This design was run with modified .lib files in place of the original ASAP7 PDK's. Gate delays, capacitances and power were changed (see the excerpt below), so these are not the results of the original ASAP7. The PDK's .lef, .gds and wire RC files are unchanged.

File: config.mk
export PLATFORM = asap7
export DESIGN_NAME = mem_access_unit
export DESIGN_NICKNAME = d
export VERILOG_FILES = /design/src/rtl/cpu_types.sv /design/src/rtl/load_extend.sv /design/src/rtl/mem_access_unit.sv
export SDC_FILE = /design/constraint.sdc
export NUM_CORES = 1
export LEC_CHECK = 0
export CAP_MARGIN = 20
export CORE_MARGIN = 1
export CORE_UTILIZATION = 55
export CORNER = TC
export CTS_BUF_LIST = BUFx8_ASAP7_75t_R
export CTS_CLUSTER_DIAMETER = 8
export CTS_CLUSTER_SIZE = 10
export DETAILED_ROUTE_END_ITERATION = 7
export DONT_BUFFER_PORTS = 1
export GPL_TIMING_DRIVEN = 0
export PLACE_DENSITY = 0.73
export SETUP_SLACK_MARGIN = 30.0
export SYNTH_ARGS = -nofsm -noshare
export SYNTH_HDL_FRONTEND = slang
export SYNTH_SLANG_ARGS = --single-unit
export TC_NLDM_LIB_FILES = /design/modified/asap7sc7p5t_AO_RVT_TT_nldm_211120.lib /design/modified/asap7sc7p5t_INVBUF_RVT_TT_nldm_220122.lib /design/modified/asap7sc7p5t_OA_RVT_TT_nldm_211120.lib /design/modified/asap7sc7p5t_SIMPLE_RVT_TT_nldm_211120.lib /design/modified/asap7sc7p5t_SEQ_RVT_TT_nldm_220123.lib
File: constraint.sdc
# times in ps, capacitances in fF
create_clock -name clk -period 399 [get_ports clk]
set_input_delay 59.85 -clock clk [delete_from_list [all_inputs] [get_ports clk]]
set_output_delay 59.85 -clock clk [all_outputs]
set_load 3 [all_outputs]
File: src/rtl/cpu_types.sv
`default_nettype none
// ============================================================================
//  Module   : cpu_types (package)
//  Purpose  : Shared types for the MEM-stage load/store unit. Holds the EX/MEM
//             control struct, the LSU state encoding, load/store funct3
//             constants and the byte-enable / lane-replication helpers.
//  Revision : 1.0  initial release
// ============================================================================
package cpu_types;

    // EX/MEM control fields consumed by the load/store unit
    typedef struct packed {
        logic       mem_read;
        logic       mem_write;
        logic [2:0] mem_funct3;
    } ctrl_t;

    typedef enum logic [1:0] {
        IDLE = 2'd0,
        REQ  = 2'd1,
        RESP = 2'd2,
        DONE = 2'd3
    } lsu_state_t;

    localparam logic [2:0] F3_LB  = 3'b000;
    localparam logic [2:0] F3_LH  = 3'b001;
    localparam logic [2:0] F3_LW  = 3'b010;
    localparam logic [2:0] F3_LBU = 3'b100;
    localparam logic [2:0] F3_LHU = 3'b101;

    // Byte enables depend only on access size (funct3[1:0]) and the low
    // address bits; loads and stores share the same lane pattern.
    function automatic logic [3:0] lane_be(input logic [2:0] f3, input logic [1:0] lo);
        logic [3:0] be;
        case (f3[1:0])
            2'b00:   be = 4'b0001 << lo;
            2'b01:   be = 4'b0011 << {lo[1], 1'b0};
            default: be = 4'b1111;
        endcase
        return be;
    endfunction

    // Replicate the significant store bits across every lane so the
    // memory only has to honour the byte enables.
    function automatic logic [31:0] lane_wdata(input logic [2:0] f3, input logic [31:0] d);
        logic [31:0] w;
        case (f3[1:0])
            2'b00:   w = {4{d[7:0]}};
            2'b01:   w = {2{d[15:0]}};
            default: w = d;
        endcase
        return w;
    endfunction

endpackage
`default_nettype wire

File: src/rtl/load_extend.sv
`default_nettype none
// ============================================================================
//  Module   : load_extend
//  Purpose  : Combinational load formatter. Selects the byte/half lane of the
//             raw memory word and sign- or zero-extends it per funct3.
//  Ports    : raw      in  32  raw word from the data bus
//             addr_lo  in   2  byte offset within the word
//             funct3   in   3  load type (LB/LH/LW/LBU/LHU)
//             ext      out 32  extended result (0 for non-load encodings)
//  Revision : 1.0  initial release
// ============================================================================
module load_extend
    import cpu_types::*;
(
    input  logic [31:0] raw,
    input  logic [1:0]  addr_lo,
    input  logic [2:0]  funct3,
    output logic [31:0] ext
);

    logic [7:0]  w_byte;
    logic [15:0] w_half;

    always_comb begin
        w_byte = raw[{addr_lo, 3'b000} +: 8];
        w_half = addr_lo[1] ? raw[31:16] : raw[15:0];
        case (funct3)
            F3_LB:   ext = {{24{w_byte[7]}}, w_byte};
            F3_LH:   ext = {{16{w_half[15]}}, w_half};
            F3_LW:   ext = raw;
            F3_LBU:  ext = {24'd0, w_byte};
            F3_LHU:  ext = {16'd0, w_half};
            default: ext = 32'd0;
        endcase
    end

endmodule
`default_nettype wire

File: src/rtl/mem_access_unit.sv
`default_nettype none
// ============================================================================
//  Module   : mem_access_unit
//  Purpose  : MEM-stage load/store unit. Turns the EX/MEM access into a
//             req/gnt/rvalid data-bus transaction, formats store lanes,
//             extends load data and stalls the pipeline until completion.
//  Ports    : clk, reset (sync, active-high)
//             mem_ctrl / mem_alu_out / mem_store_data   EX/MEM inputs
//             dmem_req/we/addr/be/wdata   out  bus request
//             dmem_gnt/rvalid/rdata       in   bus grant and response
//             lsu_stall, lsu_done, load_data, misalign_exc, bus_err   out
//  Config   : define LSU_TIMEOUT_EN to enable the TIMEOUT_CYCLES watchdog
//             (bus_err); otherwise bus_err is 0 and the unit waits forever.
//  Revision : 1.0  initial release
// ============================================================================
module mem_access_unit
    import cpu_types::*;
#(
    parameter int unsigned TIMEOUT_CYCLES = 255
) (
    input  logic        clk,
    input  logic        reset,
    input  ctrl_t       mem_ctrl,
    input  logic [31:0] mem_alu_out,
    input  logic [31:0] mem_store_data,
    output logic        dmem_req,
    output logic        dmem_we,
    output logic [31:0] dmem_addr,
    output logic [3:0]  dmem_be,
    output logic [31:0] dmem_wdata,
    input  logic        dmem_gnt,
    input  logic        dmem_rvalid,
    input  logic [31:0] dmem_rdata,
    output logic        lsu_stall,
    output logic [31:0] load_data,
    output logic        lsu_done,
    output logic        misalign_exc,
    output logic        bus_err
);

    lsu_state_t  r_state, w_next_state;
    logic        r_we;
    logic [31:0] r_addr;
    logic [3:0]  r_be;
    logic [31:0] r_wdata;
    logic [1:0]  r_addr_lo;
    logic [2:0]  r_funct3;
    logic [31:0] r_load_data;
    logic        r_misalign;

    logic        w_access;
    logic        w_is_store;
    logic        w_illegal;
    logic        w_misalign;
    logic        w_timeout;
    logic [31:0] w_ext;

    // ---------------- IDLE-cycle decode of the EX/MEM access ----------------
    always_comb begin
        w_access   = mem_ctrl.mem_read | mem_ctrl.mem_write;
        w_is_store = mem_ctrl.mem_write;      // write wins when both are set
        w_illegal  = (mem_ctrl.mem_funct3 == 3'b011) ||
                     (mem_ctrl.mem_funct3 == 3'b110) ||
                     (mem_ctrl.mem_funct3 == 3'b111) ||
                     (w_is_store && mem_ctrl.mem_funct3[2]);
        w_misalign = w_illegal ||
                     ((mem_ctrl.mem_funct3[1:0] == 2'b01) && mem_alu_out[0]) ||
                     ((mem_ctrl.mem_funct3[1:0] == 2'b10) && (mem_alu_out[1:0] != 2'b00));
    end

    load_extend u_load_extend (
        .raw     (dmem_rdata),
        .addr_lo (r_addr_lo),
        .funct3  (r_funct3),
        .ext     (w_ext)
    );

    // ---------------- optional watchdog ----------------
`ifdef LSU_TIMEOUT_EN
    localparam logic [7:0] c_timeout_last = 8'(TIMEOUT_CYCLES - 1);

    logic [7:0] r_timer;
    logic       r_bus_err;

    // Cleared while idle, so it is zero on REQ entry; counts every REQ/RESP
    // cycle. The last permitted wait cycle is TIMEOUT_CYCLES-1.
    always_ff @(posedge clk) begin
        if (reset) begin
            r_timer <= 8'd0;
        end else if ((r_state == REQ) || (r_state == RESP)) begin
            r_timer <= r_timer + 8'd1;
        end else begin
            r_timer <= 8'd0;
        end
    end

    assign w_timeout = ((r_state == REQ) || (r_state == RESP)) && (r_timer == c_timeout_last);

    always_ff @(posedge clk) begin
        if (reset) begin
            r_bus_err <= 1'b0;
        end else if (r_state == REQ) begin
            r_bus_err <= !dmem_gnt && w_timeout;
        end else if (r_state == RESP) begin
            r_bus_err <= !dmem_rvalid && w_timeout;
        end else if (r_state == IDLE) begin
            r_bus_err <= 1'b0;
        end
    end

    assign bus_err = (r_state == DONE) && r_bus_err;
`else
    assign w_timeout = 1'b0;
    assign bus_err   = 1'b0;
`endif

    // ---------------- FSM ----------------
    always_ff @(posedge clk) begin
        if (reset) begin
            r_state <= IDLE;
        end else begin
            r_state <= w_next_state;
        end
    end

    always_comb begin
        w_next_state = r_state;
        case (r_state)
            IDLE: begin
                if (w_access) begin
                    w_next_state = w_misalign ? DONE : REQ;
                end
            end
            REQ: begin
                if (dmem_gnt) begin
                    w_next_state = r_we ? DONE : RESP;
                end else if (w_timeout) begin
                    w_next_state = DONE;
                end
            end
            RESP: begin
                if (dmem_rvalid || w_timeout) begin
                    w_next_state = DONE;
                end
            end
            default: w_next_state = IDLE;   // DONE: pipeline advances now
        endcase
    end

    // ---------------- request / result registers ----------------
    always_ff @(posedge clk) begin
        if (reset) begin
            r_we        <= 1'b0;
            r_addr      <= 32'd0;
            r_be        <= 4'd0;
            r_wdata     <= 32'd0;
            r_addr_lo   <= 2'd0;
            r_funct3    <= 3'd0;
            r_load_data <= 32'd0;
            r_misalign  <= 1'b0;
        end else begin
            case (r_state)
                IDLE: begin
                    if (w_access) begin
                        r_misalign <= w_misalign;
                        if (w_misalign) begin
                            r_load_data <= 32'd0;
                        end else begin
                            r_we      <= w_is_store;
                            r_addr    <= {mem_alu_out[31:2], 2'b00};
                            r_be      <= lane_be(mem_ctrl.mem_funct3, mem_alu_out[1:0]);
                            r_wdata   <= lane_wdata(mem_ctrl.mem_funct3, mem_store_data);
                            r_addr_lo <= mem_alu_out[1:0];
                            r_funct3  <= mem_ctrl.mem_funct3;
                        end
                    end
                end
                REQ: begin
                    // Completed stores and abandoned requests both clear the result
                    if ((dmem_gnt && r_we) || (!dmem_gnt && w_timeout)) begin
                        r_load_data <= 32'd0;
                    end
                end
                RESP: begin
                    if (dmem_rvalid) begin
                        r_load_data <= w_ext;
                    end else if (w_timeout) begin
                        r_load_data <= 32'd0;
                    end
                end
                default: r_misalign <= 1'b0;
            endcase
        end
    end

    // ---------------- outputs ----------------
    assign dmem_req     = (r_state == REQ);
    assign dmem_we      = r_we;
    assign dmem_addr    = r_addr;
    assign dmem_be      = r_be;
    assign dmem_wdata   = r_wdata;
    assign load_data    = r_load_data;
    assign lsu_done     = (r_state == DONE);
    assign misalign_exc = (r_state == DONE) && r_misalign;
    // The IDLE term is combinational so the access stalls in its first cycle
    assign lsu_stall    = ((r_state == IDLE) && w_access) ||
                          (r_state == REQ) || (r_state == RESP);

endmodule
`default_nettype wire
File: asap7_excerpts/config.mk
# Some lines of asap7/config.mk
# A value set with ?= is a default, which the design's own settings replace.
export DONT_USE_CELLS          = *x1p*_ASAP7* *xp*_ASAP7*
export DONT_USE_CELLS          += SDF* ICG*
export PLACE_DENSITY ?= 0.60
export MIN_ROUTING_LAYER       ?= M2
export MIN_CLK_ROUTING_LAYER   ?= M4
export MAX_ROUTING_LAYER       ?= M7
File: asap7_excerpts/tech.lef
# Some lines of asap7/lef/asap7_tech_1x_201209.lef
LAYER M1
  TYPE ROUTING ;
  DIRECTION VERTICAL ;
  PITCH 0.036 ;
  WIDTH 0.018 ;
END M1
LAYER M2
  TYPE ROUTING ;
  DIRECTION HORIZONTAL ;
  WIDTH 0.018 ;
  PITCH 0.045 0.036 ;
END M2
LAYER M3
  TYPE ROUTING ;
  DIRECTION VERTICAL ;
  PITCH 0.036 ;
  WIDTH 0.018 ;
END M3
LAYER M4
  TYPE ROUTING ;
  DIRECTION HORIZONTAL ;
  PITCH 0.048 ;
  WIDTH 0.024 ;
END M4
LAYER M5
  TYPE ROUTING ;
  DIRECTION VERTICAL ;
  PITCH 0.048 ;
  WIDTH 0.024 ;
END M5
LAYER M6
  TYPE ROUTING ;
  DIRECTION HORIZONTAL ;
  PITCH 0.064 ;
  WIDTH 0.032 ;
END M6
LAYER M7
  TYPE ROUTING ;
  DIRECTION VERTICAL ;
  PITCH 0.064 ;
  WIDTH 0.032 ;
  TYPE ROUTING ;
  DIRECTION VERTICAL ;
END M7
# Some lines of asap7/lef/asap7sc7p5t_28_R_1x_220121a.lef
SITE asap7sc7p5t
  CLASS CORE ;
  SIZE 0.054 BY 0.270 ;
END asap7sc7p5t
File: asap7_excerpts/setRC.tcl
# Some lines of asap7/setRC.tcl
# kohm/um and fF/um, for estimates until the routed wires are extracted.
set_layer_rc -layer M2 -resistance 4.62311E-02 -capacitance 1.84542E-01
set_layer_rc -layer M3 -resistance 3.63251E-02 -capacitance 1.53955E-01
set_layer_rc -layer M4 -resistance 2.03083E-02 -capacitance 1.89434E-01
set_layer_rc -layer M5 -resistance 1.93005E-02 -capacitance 1.71593E-01
set_layer_rc -layer M6 -resistance 1.18619E-02 -capacitance 1.76146E-01
set_layer_rc -layer M7 -resistance 1.25311E-02 -capacitance 1.47030E-01
set_wire_rc -signal -resistance 3.23151E-02 -capacitance 1.73323E-01
set_wire_rc -clock -resistance 5.13971E-02 -capacitance 1.44549E-01
File: asap7_excerpts/modified/cells.lib
/* modified .lib: these are not the original PDK's values */
/* Excerpt of the modified library that the flow read. It holds, for a selection of cell families,
   the type with the most total area after synthesis (run 1). Some cells of the worst setup path
   after layout (run 1) are included. Delay tables are given for some arcs of that path, cut to the
   rows and columns near its slews and loads. Where several tables fit an arc's edges, the slowest
   sets its delay; tables that set no delay on this path are left out. The other tables are samples,
   cut to their first index points. All files have the units and conditions of the first. Other
   cells, attributes and tables are omitted. */
/* /design/modified/asap7sc7p5t_AO_RVT_TT_nldm_211120.lib (modified) */
library (asap7sc7p5t_AO_RVT_TT_nldm_211120) {
  delay_model : table_lookup;
  capacitive_load_unit (1,ff);
  leakage_power_unit : "1pW";
  time_unit : "1ps";
  voltage_unit : "1V";
  input_threshold_pct_fall : 50;
  input_threshold_pct_rise : 50;
  nom_voltage : 0.7;
  output_threshold_pct_fall : 50;
  output_threshold_pct_rise : 50;
  slew_lower_threshold_pct_fall : 10;
  slew_lower_threshold_pct_rise : 10;
  slew_upper_threshold_pct_fall : 90;
  slew_upper_threshold_pct_rise : 90;
  lu_table_template (delay_template_7x7_x1) {
    variable_1 : input_net_transition;
    variable_2 : total_output_net_capacitance;
  }
  power_lut_template (power_template_7x7_x1) {
    variable_1 : input_transition_time;
    variable_2 : total_output_net_capacitance;
  }
  cell (AO21x1_ASAP7_75t_R) {
    area : 0.08748;
    leakage_power () {
      value : 152.88;
    }
    pin (Y) {
      direction : output;
      function : "(A1 * A2) + (B)";
      max_capacitance : 46.08;
      timing () {
        related_pin : "B";
        timing_sense : positive_unate;
        timing_type : combinational;
        when : "(!A1 * A2)";
        cell_rise (delay_template_7x7_x1) {
          index_1 ("5, 10, 20, 40");
          index_2 ("0.72, 1.44, 2.88");
          values ( \
            "11.2761, 13.8056, 18.593", \
            "12.722, 15.2563, 20.0552", \
            "15.1561, 17.6981, 22.5068", \
            "18.5563, 21.1387, 25.9991" \
          );
        }
      }
      internal_power () {
        related_pin : "B";
        when : "(!A1 * !A2)";
        rise_power (power_template_7x7_x1) {
          index_1 ("5, 10");
          index_2 ("0.72, 1.44, 2.88");
          values ( \
            "0.0859112, 0.0893571, 0.0921783", \
            "0.0823752, 0.0856264, 0.0885513" \
          );
        }
      }
    }
    pin (A1) {
      direction : input;
      capacitance : 0.600507;
      rise_capacitance : 0.600507;
      fall_capacitance : 0.591277;
    }
    pin (A2) {
      direction : input;
      capacitance : 0.615622;
      rise_capacitance : 0.615622;
      fall_capacitance : 0.615179;
    }
    pin (B) {
      direction : input;
      capacitance : 0.616396;
      rise_capacitance : 0.609671;
      fall_capacitance : 0.616396;
    }
  }
}
/* /design/modified/asap7sc7p5t_INVBUF_RVT_TT_nldm_220122.lib (modified) */
library (asap7sc7p5t_INVBUF_RVT_TT_nldm_211120) {
  lu_table_template (delay_template_7x7_x1) {
    variable_1 : input_net_transition;
    variable_2 : total_output_net_capacitance;
  }
  cell (BUFx2_ASAP7_75t_R) {
    area : 0.0729;
    pin (Y) {
      direction : output;
      function : "A";
      max_capacitance : 92.16;
      timing () {
        related_pin : "A";
        timing_sense : positive_unate;
        timing_type : combinational;
        cell_rise (delay_template_7x7_x1) {
          index_1 ("10, 20, 40, 80");
          index_2 ("5.76, 11.52");
          values ( \
            "30.0838, 42.2817", \
            "33.4272, 45.6223", \
            "39.3503, 51.5975", \
            "47.2919, 59.605" \
          );
        }
      }
    }
    pin (A) {
      direction : input;
      capacitance : 0.448794;
      rise_capacitance : 0.448794;
      fall_capacitance : 0.448753;
    }
  }
  cell (BUFx3_ASAP7_75t_R) {
    area : 0.08748;
    leakage_power () {
      value : 282.398;
    }
    pin (Y) {
      direction : output;
      function : "A";
      max_capacitance : 92.16;
    }
    pin (A) {
      direction : input;
      capacitance : 0.528856;
      rise_capacitance : 0.528856;
      fall_capacitance : 0.528835;
    }
  }
  cell (INVx1_ASAP7_75t_R) {
    area : 0.04374;
    leakage_power () {
      value : 64.9717;
    }
    pin (Y) {
      direction : output;
      function : "!A";
      max_capacitance : 46.08;
      timing () {
        related_pin : "A";
        timing_sense : negative_unate;
        timing_type : combinational;
        cell_rise (delay_template_7x7_x1) {
          index_1 ("5, 10");
          index_2 ("0.72, 1.44");
          values ( \
            "7.73601, 11.0222", \
            "9.74328, 13.0098" \
          );
        }
      }
    }
    pin (A) {
      direction : input;
      capacitance : 0.545537;
      rise_capacitance : 0.545537;
      fall_capacitance : 0.545289;
    }
  }
}
/* /design/modified/asap7sc7p5t_OA_RVT_TT_nldm_211120.lib (modified) */
library (asap7sc7p5t_OA_RVT_TT_nldm_211120) {
  lu_table_template (delay_template_7x7_x1) {
    variable_1 : input_net_transition;
    variable_2 : total_output_net_capacitance;
  }
  power_lut_template (power_template_7x7_x1) {
    variable_1 : input_transition_time;
    variable_2 : total_output_net_capacitance;
  }
  cell (OA211x2_ASAP7_75t_R) {
    area : 0.11664;
    leakage_power () {
      value : 224.993;
    }
    pin (Y) {
      direction : output;
      function : "(A1 * B * C) + (A2 * B * C)";
      max_capacitance : 92.16;
      timing () {
        related_pin : "A1";
        timing_sense : positive_unate;
        timing_type : combinational;
        cell_rise (delay_template_7x7_x1) {
          index_1 ("5, 10, 20");
          index_2 ("1.44, 2.88");
          values ( \
            "22.4023, 25.9675", \
            "23.6022, 27.1719", \
            "26.2378, 29.7946" \
          );
        }
      }
      internal_power () {
        related_pin : "C";
        when : "(!A1 * A2 * B)";
        rise_power (power_template_7x7_x1) {
          index_1 ("5, 10");
          index_2 ("1.44, 2.88, 5.76");
          values ( \
            "0.140487, 0.145102, 0.150998", \
            "0.139016, 0.143734, 0.150035" \
          );
        }
      }
    }
    pin (A1) {
      direction : input;
      capacitance : 0.468568;
      rise_capacitance : 0.463798;
      fall_capacitance : 0.468568;
    }
    pin (A2) {
      direction : input;
      capacitance : 0.496232;
      rise_capacitance : 0.495985;
      fall_capacitance : 0.496232;
    }
    pin (B) {
      direction : input;
      capacitance : 0.37806;
      rise_capacitance : 0.37806;
      fall_capacitance : 0.372047;
    }
    pin (C) {
      direction : input;
      capacitance : 0.388276;
      rise_capacitance : 0.388276;
      fall_capacitance : 0.380022;
    }
  }
}
/* /design/modified/asap7sc7p5t_SIMPLE_RVT_TT_nldm_211120.lib (modified) */
library (asap7sc7p5t_SIMPLE_RVT_TT_nldm_211120) {
  lu_table_template (delay_template_7x7_x1) {
    variable_1 : input_net_transition;
    variable_2 : total_output_net_capacitance;
  }
  cell (AND2x2_ASAP7_75t_R) {
    area : 0.08748;
    leakage_power () {
      value : 164.765;
    }
    pin (Y) {
      direction : output;
      function : "(A * B)";
      max_capacitance : 92.16;
      timing () {
        related_pin : "A";
        timing_sense : positive_unate;
        timing_type : combinational;
        cell_rise (delay_template_7x7_x1) {
          index_1 ("10, 20");
          index_2 ("1.44, 2.88");
          values ( \
            "17.9264, 21.0287", \
            "19.9312, 23.0281" \
          );
        }
      }
      timing () {
        related_pin : "B";
        timing_sense : positive_unate;
        timing_type : combinational;
        cell_rise (delay_template_7x7_x1) {
          index_1 ("20, 40, 80");
          index_2 ("1.44, 2.88, 5.76, 11.52, 23.04");
          values ( \
            "20.7175, 23.7953, 29.2039, 39.3105, 59.0498", \
            "25.0996, 28.2526, 33.7235, 43.794, 63.5394", \
            "30.8958, 34.0831, 39.5959, 49.7801, 69.62" \
          );
        }
      }
    }
    pin (A) {
      direction : input;
      capacitance : 0.454326;
      rise_capacitance : 0.454326;
      fall_capacitance : 0.441897;
    }
    pin (B) {
      direction : input;
      capacitance : 0.494743;
      rise_capacitance : 0.494463;
      fall_capacitance : 0.494743;
    }
  }
  cell (NAND2x1_ASAP7_75t_R) {
    area : 0.08748;
    leakage_power () {
      value : 126.817;
    }
    pin (Y) {
      direction : output;
      function : "(!A) + (!B)";
      max_capacitance : 46.08;
      timing () {
        related_pin : "A";
        timing_sense : negative_unate;
        timing_type : combinational;
        cell_rise (delay_template_7x7_x1) {
          index_1 ("5, 10");
          index_2 ("0.72, 1.44");
          values ( \
            "15.0468, 19.3449", \
            "17.5341, 21.9733" \
          );
        }
      }
    }
    pin (A) {
      direction : input;
      capacitance : 1.00999;
      rise_capacitance : 1.00999;
      fall_capacitance : 0.97305;
    }
    pin (B) {
      direction : input;
      capacitance : 1.01014;
      rise_capacitance : 1.00862;
      fall_capacitance : 1.01014;
    }
  }
  cell (NOR2x1_ASAP7_75t_R) {
    area : 0.08748;
    leakage_power () {
      value : 157.561;
    }
    pin (Y) {
      direction : output;
      function : "(!A * !B)";
      max_capacitance : 46.08;
      timing () {
        related_pin : "A";
        timing_sense : negative_unate;
        timing_type : combinational;
        cell_rise (delay_template_7x7_x1) {
          index_1 ("5, 10");
          index_2 ("0.72, 1.44, 2.88");
          values ( \
            "9.02126, 11.7484, 17.1208", \
            "10.4828, 13.2314, 18.6318" \
          );
        }
      }
    }
    pin (A) {
      direction : input;
      capacitance : 1.2517;
      rise_capacitance : 1.20468;
      fall_capacitance : 1.2517;
    }
    pin (B) {
      direction : input;
      capacitance : 1.27147;
      rise_capacitance : 1.27147;
      fall_capacitance : 1.26839;
    }
  }
  cell (OR3x1_ASAP7_75t_R) {
    area : 0.08748;
    leakage_power () {
      value : 148.18;
    }
    pin (Y) {
      direction : output;
      function : "(A) + (B) + (C)";
      max_capacitance : 46.08;
      timing () {
        related_pin : "A";
        timing_sense : positive_unate;
        timing_type : combinational;
        cell_rise (delay_template_7x7_x1) {
          index_1 ("5, 10");
          index_2 ("0.72, 1.44, 2.88");
          values ( \
            "18.0944, 22.2564, 30.1658", \
            "20.3733, 24.5275, 32.4493" \
          );
        }
      }
    }
    pin (A) {
      direction : input;
      capacitance : 0.721641;
      rise_capacitance : 0.721641;
      fall_capacitance : 0.719083;
    }
    pin (B) {
      direction : input;
      capacitance : 0.674736;
      rise_capacitance : 0.660926;
      fall_capacitance : 0.674736;
    }
    pin (C) {
      direction : input;
      capacitance : 0.675085;
      rise_capacitance : 0.659987;
      fall_capacitance : 0.675085;
    }
  }
  cell (TIELOx1_ASAP7_75t_R) {
    area : 0.04374;
    leakage_power () {
      value : 1.6887;
    }
    pin (L) {
      direction : output;
      function : "0";
    }
  }
}
/* /design/modified/asap7sc7p5t_SEQ_RVT_TT_nldm_220123.lib (modified) */
library (asap7sc7p5t_SEQ_RVT_TT_nldm_220123) {
  lu_table_template (delay_template_7x7) {
    variable_1 : input_net_transition;
    variable_2 : total_output_net_capacitance;
  }
  power_lut_template (passive_power_template_7x1) {
    variable_1 : input_transition_time;
  }
  cell (DFFHQNx1_ASAP7_75t_R) {
    area : 0.2916;
    leakage_power () {
      value : 441.095;
    }
    pin (QN) {
      direction : output;
      function : "IQN";
      max_capacitance : 46.08;
      timing () {
        related_pin : "CLK";
        timing_sense : non_unate;
        timing_type : rising_edge;
        cell_rise (delay_template_7x7) {
          index_1 ("10, 20");
          index_2 ("0.72, 1.44");
          values ( \
            "71.4586, 78.6299", \
            "76.2483, 83.4216" \
          );
        }
      }
    }
    pin (CLK) {
      direction : input;
      capacitance : 0.417768;
      rise_capacitance : 0.417531;
      fall_capacitance : 0.417768;
      internal_power () {
        when : "(!D * !QN)";
        fall_power (passive_power_template_7x1) {
          index_1 ("5, 10");
          values ( \
            "0.292657, 0.290907" \
          );
        }
      }
    }
    pin (D) {
      direction : input;
      capacitance : 0.491763;
      rise_capacitance : 0.491763;
      fall_capacitance : 0.489021;
    }
    ff (IQN,IQNN) {
      clocked_on : "CLK";
      next_state : "!D";
    }
  }
}
(results with the modified .lib)
## Yosys cells after proc, flatten, opt, wreduce, memory -nomap -nowiden

Cells that the tools add are included.

| word-level totals | value |
|---|---|
| output and inout port bits | 106 |
| bits of input ports | 105 |
| register bits | 107 |
| logic and storage cells | 72 |

| operators by class | value |
|---|---|
| muxes and demuxes | 17 |
| equal/unequal tests | 17 |
| shift-type cells | 3 |
| reductions and logical operators | 23 |
| bitwise logic cells | 3 |

Operators by type and width:

| kind | number |
|---|---|
| case mux 32 bit (5 select lines) | 1 |
| 2-to-1 mux 32 bit | 4 |
| case mux 32 bit (3 select lines) | 1 |
| case mux 32 bit (2 select lines) | 1 |
| variable part select 32 x 6 -> 8 bit | 1 |
| 2-to-1 mux 16 bit | 1 |
| == test 3 bit (second input constant) | 4 |
| 2-to-1 mux 2 bit | 4 |
| case mux 4 bit (2 select lines) | 1 |
| logical OR 1 bit | 7 |
| == test 2 bit (second input constant) | 3 |
| == test 3 x 2 -> 1 bit (second input constant) | 2 |
| logical AND 1 bit | 6 |
| != test 2 bit (second input constant) | 3 |
| case mux 2 bit (3 select lines) | 1 |
| AND reduction 3 bit | 2 |
| AND reduction 5 bit | 1 |
| == test 2 x 1 -> 1 bit (second input constant) | 2 |
| logical NOT 2 bit | 2 |
| != test 2 x 1 -> 1 bit (second input constant) | 2 |
| << shifter 1 x 2 -> 4 bit (first input constant) | 1 |
| << shifter 2 x 2 -> 4 bit (first input constant) | 1 |
| == test 3 x 1 -> 1 bit (second input constant) | 1 |
| logical NOT 3 bit | 1 |
| other kinds (8) | 10 |

## Logic depth before layout (Yosys ltp)

Gate-level depths: netlist (run 1).

| depth | value |
|---|---|
| word-level depth | 9 |
| gate-level depth with buffers | 8 |
| mapped depth without buffers | 5 |

## Cells and area by module

A second synthesis (run 1) with hierarchy kept.

| unflattened totals | value |
|---|---|
| cells, all modules | 774 |
| area, all modules | 95.922 um2 |

Modules (own cells, without submodules):

| module | area an instance (um2) | cells an instance | sequential area each (um2) | instances |
|---|---|---|---|---|
| mem_access_unit | 82.844 | 659 | 31.201 | 1 |
| load_extend | 13.078 | 115 | 0.000 | 1 |

## Least setup slack after synthesis (run 1)

No wires, ideal clock.

| timing | value |
|---|---|
| kind | input to register |
| from | in mem_ctrl[0] (netlist name) |
| to | reg r_load_data[10], in the netlist load_data[10] |
| stages | 7 |
| path buffers | 3 |
| data arrival time | 278.7 ps |
| setup slack | 90.8 ps |
| required time | 369.6 ps |
| library setup time | 29.4 ps |
| cell sequence | BUFx4f -> OR4x1 -> NAND2x2 -> BUFx4f -> AO221x1 -> BUFx3 -> AO32x1 |

| between the ends | value |
|---|---|
| word-level cells in the longest chain between the ends | 8 |
| elaborated cells between the ends (all ways) | 14 |
| those cells by class | eq/ne: 6; reduce/logical: 8 |

RTL lines:

| item | line | source |
|---|---|---|
| start, declared | mem_access_unit.sv:23 | `input ctrl_t mem_ctrl,` |
| == test 3 x 2 -> 1 bit / == test 3 bit (equally long branches) | mem_access_unit.sv:62, mem_access_unit.sv:63 |  |
| logical OR 1 bit | mem_access_unit.sv:62 | `w_illegal = (mem_ctrl.mem_funct3 == 3'b011) \|\|` |
| logical OR 1 bit | mem_access_unit.sv:63 | `(mem_ctrl.mem_funct3 == 3'b110) \|\|` |
| logical OR 1 bit | mem_access_unit.sv:64 | `(mem_ctrl.mem_funct3 == 3'b111) \|\|` |
| logical OR 1 bit | mem_access_unit.sv:66 | `w_misalign = w_illegal \|\|` |
| logical OR 1 bit * | mem_access_unit.sv:67 | `((mem_ctrl.mem_funct3[1:0] == 2'b01) && mem_alu_out[0]) \|\|` |
| != test 2 bit (no line) * | -- |  |
| AND reduction 5 bit (no line) * | -- |  |
| end signal, assigned | mem_access_unit.sv:186 | `r_load_data <= w_ext;` |
| end, declared | mem_access_unit.sv:48 | `logic [31:0] r_load_data;` |

Mark *: on every way between the ends. The rest lies on a longest branch, timed or not.
A chain may end at the register's enable or synchronous reset.

## Worst setup path after layout (run 1)

| timing | value |
|---|---|
| from | reg r_state[0] |
| to | reg r_wdata[27], in the netlist dmem_wdata[27] |

| between the ends | value |
|---|---|
| word-level cells in the longest chain between the ends | 2 |

RTL lines:

| item | line | source |
|---|---|---|
| start, declared | mem_access_unit.sv:41 | `lsu_state_t r_state, w_next_state;` |
| start signal, assigned | mem_access_unit.sv:122 | `r_state <= w_next_state;` |
| logical NOT 2 bit | mem_access_unit.sv:162 | `case (r_state)` |
| AND reduction 3 bit (no line) | -- |  |
| end signal, assigned | mem_access_unit.sv:172 | `r_wdata <= lane_wdata(mem_ctrl.mem_funct3, mem_store_data);` |
| end, declared | mem_access_unit.sv:45 | `logic [31:0] r_wdata;` |

No other way between the ends.

## Cells and area after synthesis (run 1), for the excerpt's cell types

Instances and area:

| cell type | number | area (um2) |
|---|---|---|
| DFFHQNx1 | 107 | 31.201 |
| AO21x1 | 109 | 9.535 |
| OA211x2 | 62 | 7.232 |
| BUFx3 | 67 | 5.861 |
| INVx1 | 111 | 4.855 |
| BUFx2 | 48 | 3.499 |
| AND2x2 | 31 | 2.712 |
| NOR2x1 | 14 | 1.225 |
| NAND2x1 | 4 | 0.350 |
| OR3x1 | 3 | 0.262 |
| TIELOx1 | 1 | 0.044 |
| types not in the excerpt (12) | 119 | 15.076 |
| total | 676 | 81.852 |

## Worst setup path after layout (run 1), arc by arc

Loads are pin plus wire capacitance. Wire resistance can move a delay away from a plain table lookup.

| launch | value |
|---|---|
| kind | register to register |
| clock arrival at the launching flip-flop | 56.9 ps |

Arc by arc:

| cell type | timing arc | edge in and out | input wire delay (ps) | input transition (ps) | load capacitance (fF) | arc delay (ps) |
|---|---|---|---|---|---|---|
| DFFHQNx1 | CLK->QN | rise->rise | 0.0 | 19.3 | 0.56 | 74.3 |
| BUFx2 | A->Y | rise->rise | 0.0 | 23.5 | 7.14 | 36.9 |
| AND2x2 | B->Y | rise->rise | 1.0 | 38.9 | 3.06 | 28.2 |
| AND2x2 | A->Y | rise->rise | 0.3 | 17.3 | 2.70 | 22.0 |
| BUFx2 | A->Y | rise->rise | 0.2 | 15.0 | 8.49 | 36.7 |
| BUFx2 | A->Y | rise->rise | 1.2 | 45.8 | 7.99 | 44.4 |
| AND2x2 | B->Y | rise->rise | 0.2 | 43.8 | 5.96 | 34.1 |
| AND3x1 | B->Y | rise->rise | 1.2 | 28.5 | 0.84 | 24.6 |
| AO21x1 | B->Y | rise->rise | 0.1 | 12.3 | 0.55 | 12.7 |

| at the end point | value |
|---|---|
| data arrival time | 375.1 ps |
| required time | 440.3 ps |
| setup slack | 65.2 ps |

(results with the modified .lib)
==> out/qor.txt, run 1 <==
Relative slew slack = 72.67%
Overflow left after global routing = 0
Row count = 44
Clk sink count = 107
Critical Path AT = 375 ps
Final setup violation count = 0
Fill count = 780
Boundary Pins = 211
Outcome = completed
H-tree levels = 3
FMAX = 2995 MHz
DR vias = 6209
Antenna cells = 0
Hold Crit Class = input pin to flop
Pin count of the biggest net entering global routing = 17
Die Width = 14.20 um
Unrepaired setup endpoints after global routing = false
Worst endpoint required time = 440 ps
Setup TNS = 0 ps
Startpoint Class = flop
Post-CTS setup buffers = 0
Global-route wire length before repair = 2970 um
Worst-Margin Slew = 87.47 ps
IO buf count = 0
M3 Wirelength = 826 um
Count of state elements after synthesis = 107
Share of cells above drive strength 1 = 38.82%
Yosys cell types = 23
Pleak = 120.0 nW
CP Capture Type = flop
WS Path Type = flop to flop
Vias in the first global route = 5721
Syn Area/Cell = 0.1211 um^2
PostCTS Resize Cnt = 0
Cts hold-fix bufs = 0
Initial Util = 56.71%
Post-DP HPWL = 1579 um
CP max FO = 10
Clock Skew = 3.247 ps
WL/cell = 2.562 um
Clock slew at reported path FFs = 20 ps
DR DRC count = 0
Final Cycle Share = 83.67%
CTS buffer count = 9
Worst skew pair latency = 57 ps
Final number of hold-violating endpoints = 0
P per Cell Area = 7809 nW/um^2
Sequential cell area fraction in the yosys report = 38.12%
Synth Warn # = 1
Tmin final = 333.8 ps
Core area = 144.3 um^2
Wl on M2 = 672 um
Die area = 201.6 um^2
Clock root buffer = BUFx8
DRT Pass-1 Iters = 4
CTS tree = done
GPL Wtd Cong = 0.6000
Pre-CTS setup slack = 63.41 ps
Antenna-violating nets left = 0
Area grow syn2layout = 5.985%
Die H = 14.20 um
Via-to-Cell Ratio = 7.950
VDD IR-drop max = 2.711 mV
Max clock buf depth = 2
Routed WL = 2001 um
Netlist Area Pre-Place = 81.85 um^2
Number of DRC markers in iteration 0 = 244
Worst setup margin = 65.16 ps
GRT Util Overall = 11.87%
WL M4 = 323 um
Slew Viols, Final = 0
Fin nets = 794
Max_cap viols = 0
Mapped Cells = 676
## power by group
part           leakage, nW  switching (mW)  internal, mW  total (mW)
clock                 4.08          0.0971        0.0771       0.174
sequential            45.7          0.0121         0.191       0.203
combinational         70.2           0.172         0.128       0.300
## cell families (layout without fill, tap and decap cells)
kind of cell           Yosys count  count (layout)  share of synthesized area, %
flip-flops                     107             107                         38.12
AND/OR/NAND/NOR                 70              70                         7.642
AO/OA/AOI/OAI                  263             263                         35.36
other                            1               3                       0.05344
buffers and inverters          235             250                         18.83
## state kept, by name, summed over array words and instances (netlist names)
signal	count
dmem_addr	30
dmem_be	4
dmem_wdata	32
dmem_we	1
load_data	32
r_addr_lo	2
r_funct3	3
r_misalign	1
r_state	2
## cell usage after synthesis
cell type  number  area share [%]
DFFHQNx1      107              38
INVx1         111             5.9
BUFx3          67             7.2
AND2x2         31             3.3
AND3x1         13             1.4
OA211x2        62             8.8
NOR2x1         14             1.5
AO222x2        22             4.7
OR3x1           3            0.32
OR2x2           2            0.21
OR4x1           1            0.12
NAND2x1         4            0.43
BUFx4f          4            0.57
BUFx6f          5            0.89
TIELOx1         1           0.053
NAND2x2         2            0.36
BUFx2          48             4.3
AO221x1         3            0.53
OA21x2         12             1.5
AO32x1         35             5.0
AO22x1         17             2.7
AO21x1        109              12
AOI21x1         3            0.43
## worst max-delay path, cell delays in order, from the launching register on
cell and delay [ps]:
DFFHQNx1 74, BUFx2 37, AND2x2 28, AND2x2 22, BUFx2 37, BUFx2 44
AND2x2 34, AND3x1 25, AO21x1 13
## path summary, 6_finish.rpt
path	slack (ps)	endpoint	start	depth (start not counted)
max	65	dmem_wdata[27]	r_state[0]	8
min	3	dmem_addr[23]	mem_alu_out[23]	2
max reg2reg	65	dmem_wdata[27]	r_state[0]	8
min reg2reg	87	r_state[0]	dmem_we	2
## stage by stage
step	area (um^2)	cells	hold WS, ps	util, %	power [mW]
3_3_place_gp	84.51	766	69.34	58.55	0.5037
6_report	86.75	781	3.442	60.10	0.6774
2_1_floorplan	81.94	678	68.85	-	0.4736
5_1_grt	86.75	781	1.412	60.10	0.7043
4_1_cts	86.75	781	2.262	60.10	0.6791
3_5_place_dp	84.51	766	69.40	58.55	0.5084
## cells in the final DEF, fill, tap and decap left out
master | netlist | routed
BUFx2 | 48 | 48
AND2x2 | 31 | 31
OR3x1 | 3 | 3
NAND2x1 | 4 | 4
INVx3 | 0 | 1
NOR2x1 | 14 | 14
OR2x2 | 2 | 2
AOI21x1 | 3 | 3
AO222x2 | 22 | 22
AND3x1 | 13 | 13
AO22x1 | 17 | 17
BUFx6f | 5 | 5
OA21x2 | 12 | 12
TIELOx1 | 1 | 3
AO32x1 | 35 | 35
INVx1 | 111 | 112
BUFx3 | 67 | 67
NAND2x2 | 2 | 2
AO21x1 | 109 | 109
INVx6 | 0 | 1
OA211x2 | 62 | 62
BUFx4f | 4 | 4
DFFHQNx1 | 107 | 107
OR4x1 | 1 | 1
INVx4 | 0 | 1
AO221x1 | 3 | 3
BUFx8 | 0 | 11
## routing by layer
layer | GRT usage, % | vias to the layer above | part of all wire, %
M2 | 25.16 | 3176 | 34
M7 | 0 | - | 0
M1 | - | 2319 | -
M5 | 5.919 | 0 | 8.9
M3 | 21.16 | 563 | 41
M6 | 0 | 0 | 0
M4 | 6.496 | 151 | 16
## cell type report
type / instances / area, um^2 / area share [%]
multi-input combinational: 333 / 35.20 / 40.57
sequential: 107 / 31.20 / 35.97
buffer: 124 / 10.56 / 12.17
inverter: 111 / 4.855 / 5.597
tap: 88 / 2.566 / 2.958
clock buffer: 11 / 1.925 / 2.218
clock inverter: 4 / 0.3208 / 0.3697
tie: 3 / 0.1312 / 0.1513
(Power assumes the default switching activity.)
==> run 2: changes to the inputs <==
PLACE_DENSITY = 0.76   (was 0.73)
clock period = 280 ps   (was 399 ps; I/O delays follow)
(results with the modified .lib)
==> run 2 against run 1 <==
  * Cell count up 11%
  * Utilization is 7.6 points higher
  * Global-route usage rose by 1.0 points
  * Register-to-register slack worse by 58 ps
  * Maximum frequency up 23%
  * Count of clock-buffer cells in the layout is 2 lower
  * Critical path depth stayed put
  * Via count is 8.9% higher
  * Combinational power grew 76%
  * Wire length increased by 10%
  * Sequential share of layout area decreased by 4.0 points
  * Design area is 13% higher
==> out/qor.txt, run 2 (synthesized netlist as in run 1, its figures left out) <==
Outcome = completed
Most frequent cells in the layout = AO21x1, INVx1, DFFHQNx1
Antenna cells = 0
Final core occ = 67.73%
Sequential Area = 31.20 um^2
Boundary Pins = 211
Final Cell Area = 97.76 um^2
GPL Wtd Cong = 0.6208
Pin count of the biggest net entering global routing = 20
Crit-path slowest cell = DFFHQNx1
Commonest non-fill, non-tap cell in the layout = AO21x1
Overflow left after global routing = 0
Pleak = 142.7 nW
Clock root buffer = BUFx8
Max stage delay on crit path = 76 ps
Unrepaired setup endpoints after global routing = true
CTS tree = done
Pre-CTS setup slack = -25.59 ps
Via-to-Cell Ratio = 7.769
Max_cap viols = 0
GRT Util Overall = 12.86%
IO buf count = 0
H-tree levels = 3
Initial Util = 56.71%
Relative slew slack = 75.93%
DR vias = 6759
VDD IR-drop max = 3.457 mV
Fin nets = 882
Max clock buf depth = 2
Final setup violation count = 0
DRT Pass-1 Iters = 4
Worst-path cell chain = BUFx3, BUFx6f, OA21x2, OA21x2, NOR2x1, AO221x2, BUFx6f, AO32x1
CP Capture Type = flop
CTS buffer count = 9
Row count = 44
M3 Wirelength = 1012 um
Worst setup margin = 7.624 ps
CP max FO = 10
WS Path Type = flop to flop
Worst-Margin Slew = 77.03 ps
Startpoint Class = flop
Placed cell areas = 85.31 um^2
DR DRC count = 0
WL/cell = 2.536 um
Post-DP HPWL = 1574 um
Area grow syn2layout = 19.43%
Die H = 14.20 um
Worst endpoint required time = 334 ps
Global-route wire length before repair = 3211 um
Clock Skew = 3.583 ps
Final hold slack = 2.156 ps
WL M4 = 360 um
Number of DRC markers in iteration 0 = 204
P per Cell Area = 10990 nW/um^2
CP delay by family, top = compound AO/OA/AOI/OAI gates
Share of cells above drive strength 1 = 46.80%
Critical Path AT = 327 ps
Vias in the first global route = 6063
Setup TNS = 0 ps
Wl on M2 = 679 um
Clock slew at reported path FFs = 22 ps
Die area = 201.6 um^2
Die Width = 14.20 um
Slew Viols, Final = 0
Final Cycle Share = 97.28%
FMAX = 3671 MHz
Tmin final = 272.4 ps
CP bufs+invs = 3
Core area = 144.3 um^2
Multi-input gate area = 35.68 um^2
Hold Crit Class = input pin to flop
Clk sink count = 107
Fill count = 749
Antenna-violating nets left = 0
Worst skew pair latency = 58 ps
Routed WL = 2206 um
Final number of hold-violating endpoints = 0
-- run 2: repair_timing --
item                                    in CTS  in global routing
cloned                                       5                  1
pin swaps                                    2                  8
setup buffers                               21                  3
endpoints found under the hold margin       35                 23
endpoints found under the setup margin     109                108
resized for setup                           43                  7
hold buffers                                35                 23
-- run 2: final cells by class --
class,instances,share of cell area (%)
buffer,124,13.32
clock buffer,9,1.611
clock inverter,7,1.163
inverter,111,5.026
multi-input combinational,334,36.50
sequential,107,31.92
tap,88,2.625
tie,3,0.1342
timing repair buffer,87,7.711
-- run 2: power by group --
| part | leakage (nW) | internal (mW) | switching (mW) |
|---|---|---|---|
| sequential | 45.7 | 0.272 | 0.0150 |
| combinational | 93.0 | 0.254 | 0.275 |
| clock | 4.11 | 0.100 | 0.158 |
| total | 143 | 0.626 | 0.449 |
-- run 2: worst reg2reg max path, delay by kind of cell, from the launching register on --
| kind | cells | stage delay, ps |
|---|---|---|
| AOI/OAI and AO/OA | 4 | 105 |
| buffers and inverters | 3 | 77 |
| DFF | 1 | 76 |
| and+or+nand+nor | 1 | 11 |
-- run 2: metrics by stage --
| step | total power [mW] | std cells |
|---|---|---|
| floorplan | 0.6874 | 678 |
| global placement | 0.7305 | 766 |
| detailed placement | 0.7375 | 766 |
| CTS | 1.058 | 843 |
| global route | 1.111 | 870 |
| finish | 1.075 | 870 |
-- run 2: worst paths after layout --
check	start	end	slack (ps)	depth (start not counted)
setup / recovery	r_state[0]	load_data[18]	8	8
hold / removal	mem_alu_out[25]	dmem_addr[25]	2	2
setup reg to reg	r_state[0]	load_data[18]	8	8
hold reg to reg	dmem_we	r_state[0]	87	2
-- run 2: per-layer routing --
metal / global-route usage, % / share of wire, % / up-vias
M6: 0 / 0 / 0
M2: 25.30 / 31 / 3484
M1: - / - / 2497
M4: 7.017 / 16 / 144
M5: 5.564 / 7.0 / 2
M3: 25.28 / 46 / 632
M7: 0 / 0 / -
==> run 3: changes to the inputs <==
CTS_BUF_LIST = not set   (was BUFx8_ASAP7_75t_R)
PLACE_DENSITY = 0.73   (was 0.76)
SETUP_SLACK_MARGIN = not set   (was 30.0)
clock period = 290 ps   (was 280 ps; I/O delays follow)
(results with the modified .lib)
==> run 3 against run 2 <==
  * The run now ends with negative setup slack unresolved
  * Sequential power is 3% lower
  * Cell count grew 12%
  * Count of clock-buffer cells in the layout increased by 1
  * Design area increased by 6.0%
  * Sequential share of layout area fell by 1.8 points
  * Utilization rose by 4.0 points
  * Wire length rose by 4.8%
  * Flip-flop and latch count unchanged
  * Largest cell class unchanged
  * Critical path depth is 6 lower
  * First-iteration DRC count increased by 19%
  * Clock skew rose by 2.3 ps
==> out/qor.txt, run 3 (synthesized netlist as in run 1, its figures left out) <==
Antenna-violating nets left = 0
Die Width = 14.20 um
Hold Crit Class = input pin to flop
Final core occ = 71.77%
Clock root buffer = BUFx4
GPL Wtd Cong = 0.5932
Worst-path cell chain = NOR2x1, AOI21x1
Critical Path AT = 248 ps
Worst-Margin Slew = 74.16 ps
Multi-input gate area = 35.58 um^2
Max clock buf depth = 2
Final std cells w/o fill = 976
Clock slew at reported path FFs = 33 ps
Clk sink count = 107
CTS tree = done
Final number of hold-violating endpoints = 0
CP delay by family, top = flip-flops
CP Capture Type = primary output
Final setup violation count = 2
R2r setup slk = 1 ps
IO buf count = 0
Most frequent cells in the layout = BUFx2, AO21x1, INVx1
R2R Path End = r_addr_lo[0]
Area grow syn2layout = 26.56%
Pre-CTS setup slack = -29.53 ps
DRT Pass-1 Iters = 4
Tmin final = 291.7 ps
Pleak = 148.4 nW
Start of the worst register-to-register path = r_state[1]
WL M4 = 386 um
Overflow left after global routing = 0
FMAX = 3428 MHz
Routed WL = 2311 um
H-tree levels = 3
Startpoint Class = flop
End of the critical path = lsu_stall
Worst Hold Launch = mem_alu_out[0]
Vias in the first global route = 6460
CP max FO = 4
Fill count = 704
VDD IR-drop max = 2.881 mV
Core area = 144.3 um^2
Antenna cells = 0
Die H = 14.20 um
Number of DRC markers in iteration 0 = 242
Sequential Area = 31.22 um^2
WL/cell = 2.368 um
Worst endpoint required time = 247 ps
CTS buffer count = 9
Row count = 44
Critical path depth = 2
P per Cell Area = 9813 nW/um^2
Pin count of the biggest net entering global routing = 19
Crit-path slowest cell = DFFHQNx1
Initial Util = 56.71%
Wl on M2 = 716 um
Max stage delay on crit path = 103 ps
Via-to-Cell Ratio = 7.477
Setup TNS = -1.699 ps
Slew Viols, Final = 0
CP bufs+invs = 0
GRT Util Overall = 12.88%
Commonest non-fill, non-tap cell in the layout = BUFx2
Max_cap viols = 0
Worst skew pair latency = 72 ps
Final Cycle Share = 100.6%
M3 Wirelength = 1048 um
CP Launch Point = r_state[1]
Unrepaired setup endpoints after global routing = true
Outcome = finished, violations left
Fin nets = 988
Share of cells above drive strength 1 = 53.38%
Clock Skew = 5.903 ps
Failing checks = negative setup slack
WS Path Type = flop to primary output
Global-route wire length before repair = 3242 um
Boundary Pins = 211
Die area = 201.6 um^2
DR vias = 7298
Worst setup margin = -1.674 ps
DR DRC count = 0
R2R cell count = 7
Post-DP HPWL = 1563 um
Relative slew slack = 76.83%
Placed Cells = 766
[run 3: repair_timing]
item,in CTS,in global routing
pin swaps,2,40
cloned,0,11
setup endpoints to repair,103,104
setup buffers,10,7
hold endpoints to repair,95,42
gates resized for setup,22,50
hold buffers,125,45
[run 3: routing by layer]
metal  vias up  global-route usage, %  share of wire [%]
M4         157                  6.115                 17
M3         736                  25.30                 45
M2        3697                  26.35                 31
M5           0                  5.417                6.9
M6           0                      0                  0
M1        2708                      -                  -
M7           -                      0                  0
[run 3: stage by stage]
| stage | hold WS (ps) | power [mW] | cell area, um^2 |
|---|---|---|---|
| 2_1_floorplan | 52.50 | 0.6526 | 82.01 |
| 3_3_place_gp | 52.82 | 0.6936 | 84.58 |
| 3_5_place_dp | 53.11 | 0.6999 | 84.58 |
| 4_1_cts | 0.5060 | 0.9519 | 96.83 |
| 5_1_grt | 0.3194 | 1.051 | 103.6 |
| 6_report | 5.350 | 1.017 | 103.6 |
[run 3: worst min path at each step]
| stage | cells after the start | slack, ps | endpoint |
|---|---|---|---|
| 2_1_floorplan | 2 | 53 | dmem_addr[23] |
| 3_3_place_gp | 2 | 53 | dmem_addr[23] |
| 3_5_place_dp | 2 | 53 | dmem_addr[23] |
| 4_1_cts | 3 | 0.5 | load_data[8] |
| 5_1_grt | 3 | 0.3 | r_addr_lo[0] |
| 6_report | 3 | 5 | r_addr_lo[0] |
[run 3: area by class of cell]
cell class	count	area share [%]
multi-input combinational	333	34.34
sequential	107	30.13
timing repair buffer	198	15.31
buffer	120	11.23
inverter	111	4.814
tap	88	2.477
clock buffer	10	0.9993
clock inverter	6	0.5630
tie	3	0.1267
[run 3: worst min-delay path, cell delays in order]
cell and delay, ps:
BUFx2 16, OA211x2 26, BUFx3 18
[run 3: power by group]
group / switching [mW] / internal [mW]
Clock: 0.143 / 0.0596
Combinational: 0.277 / 0.259
Sequential: 0.0160 / 0.262
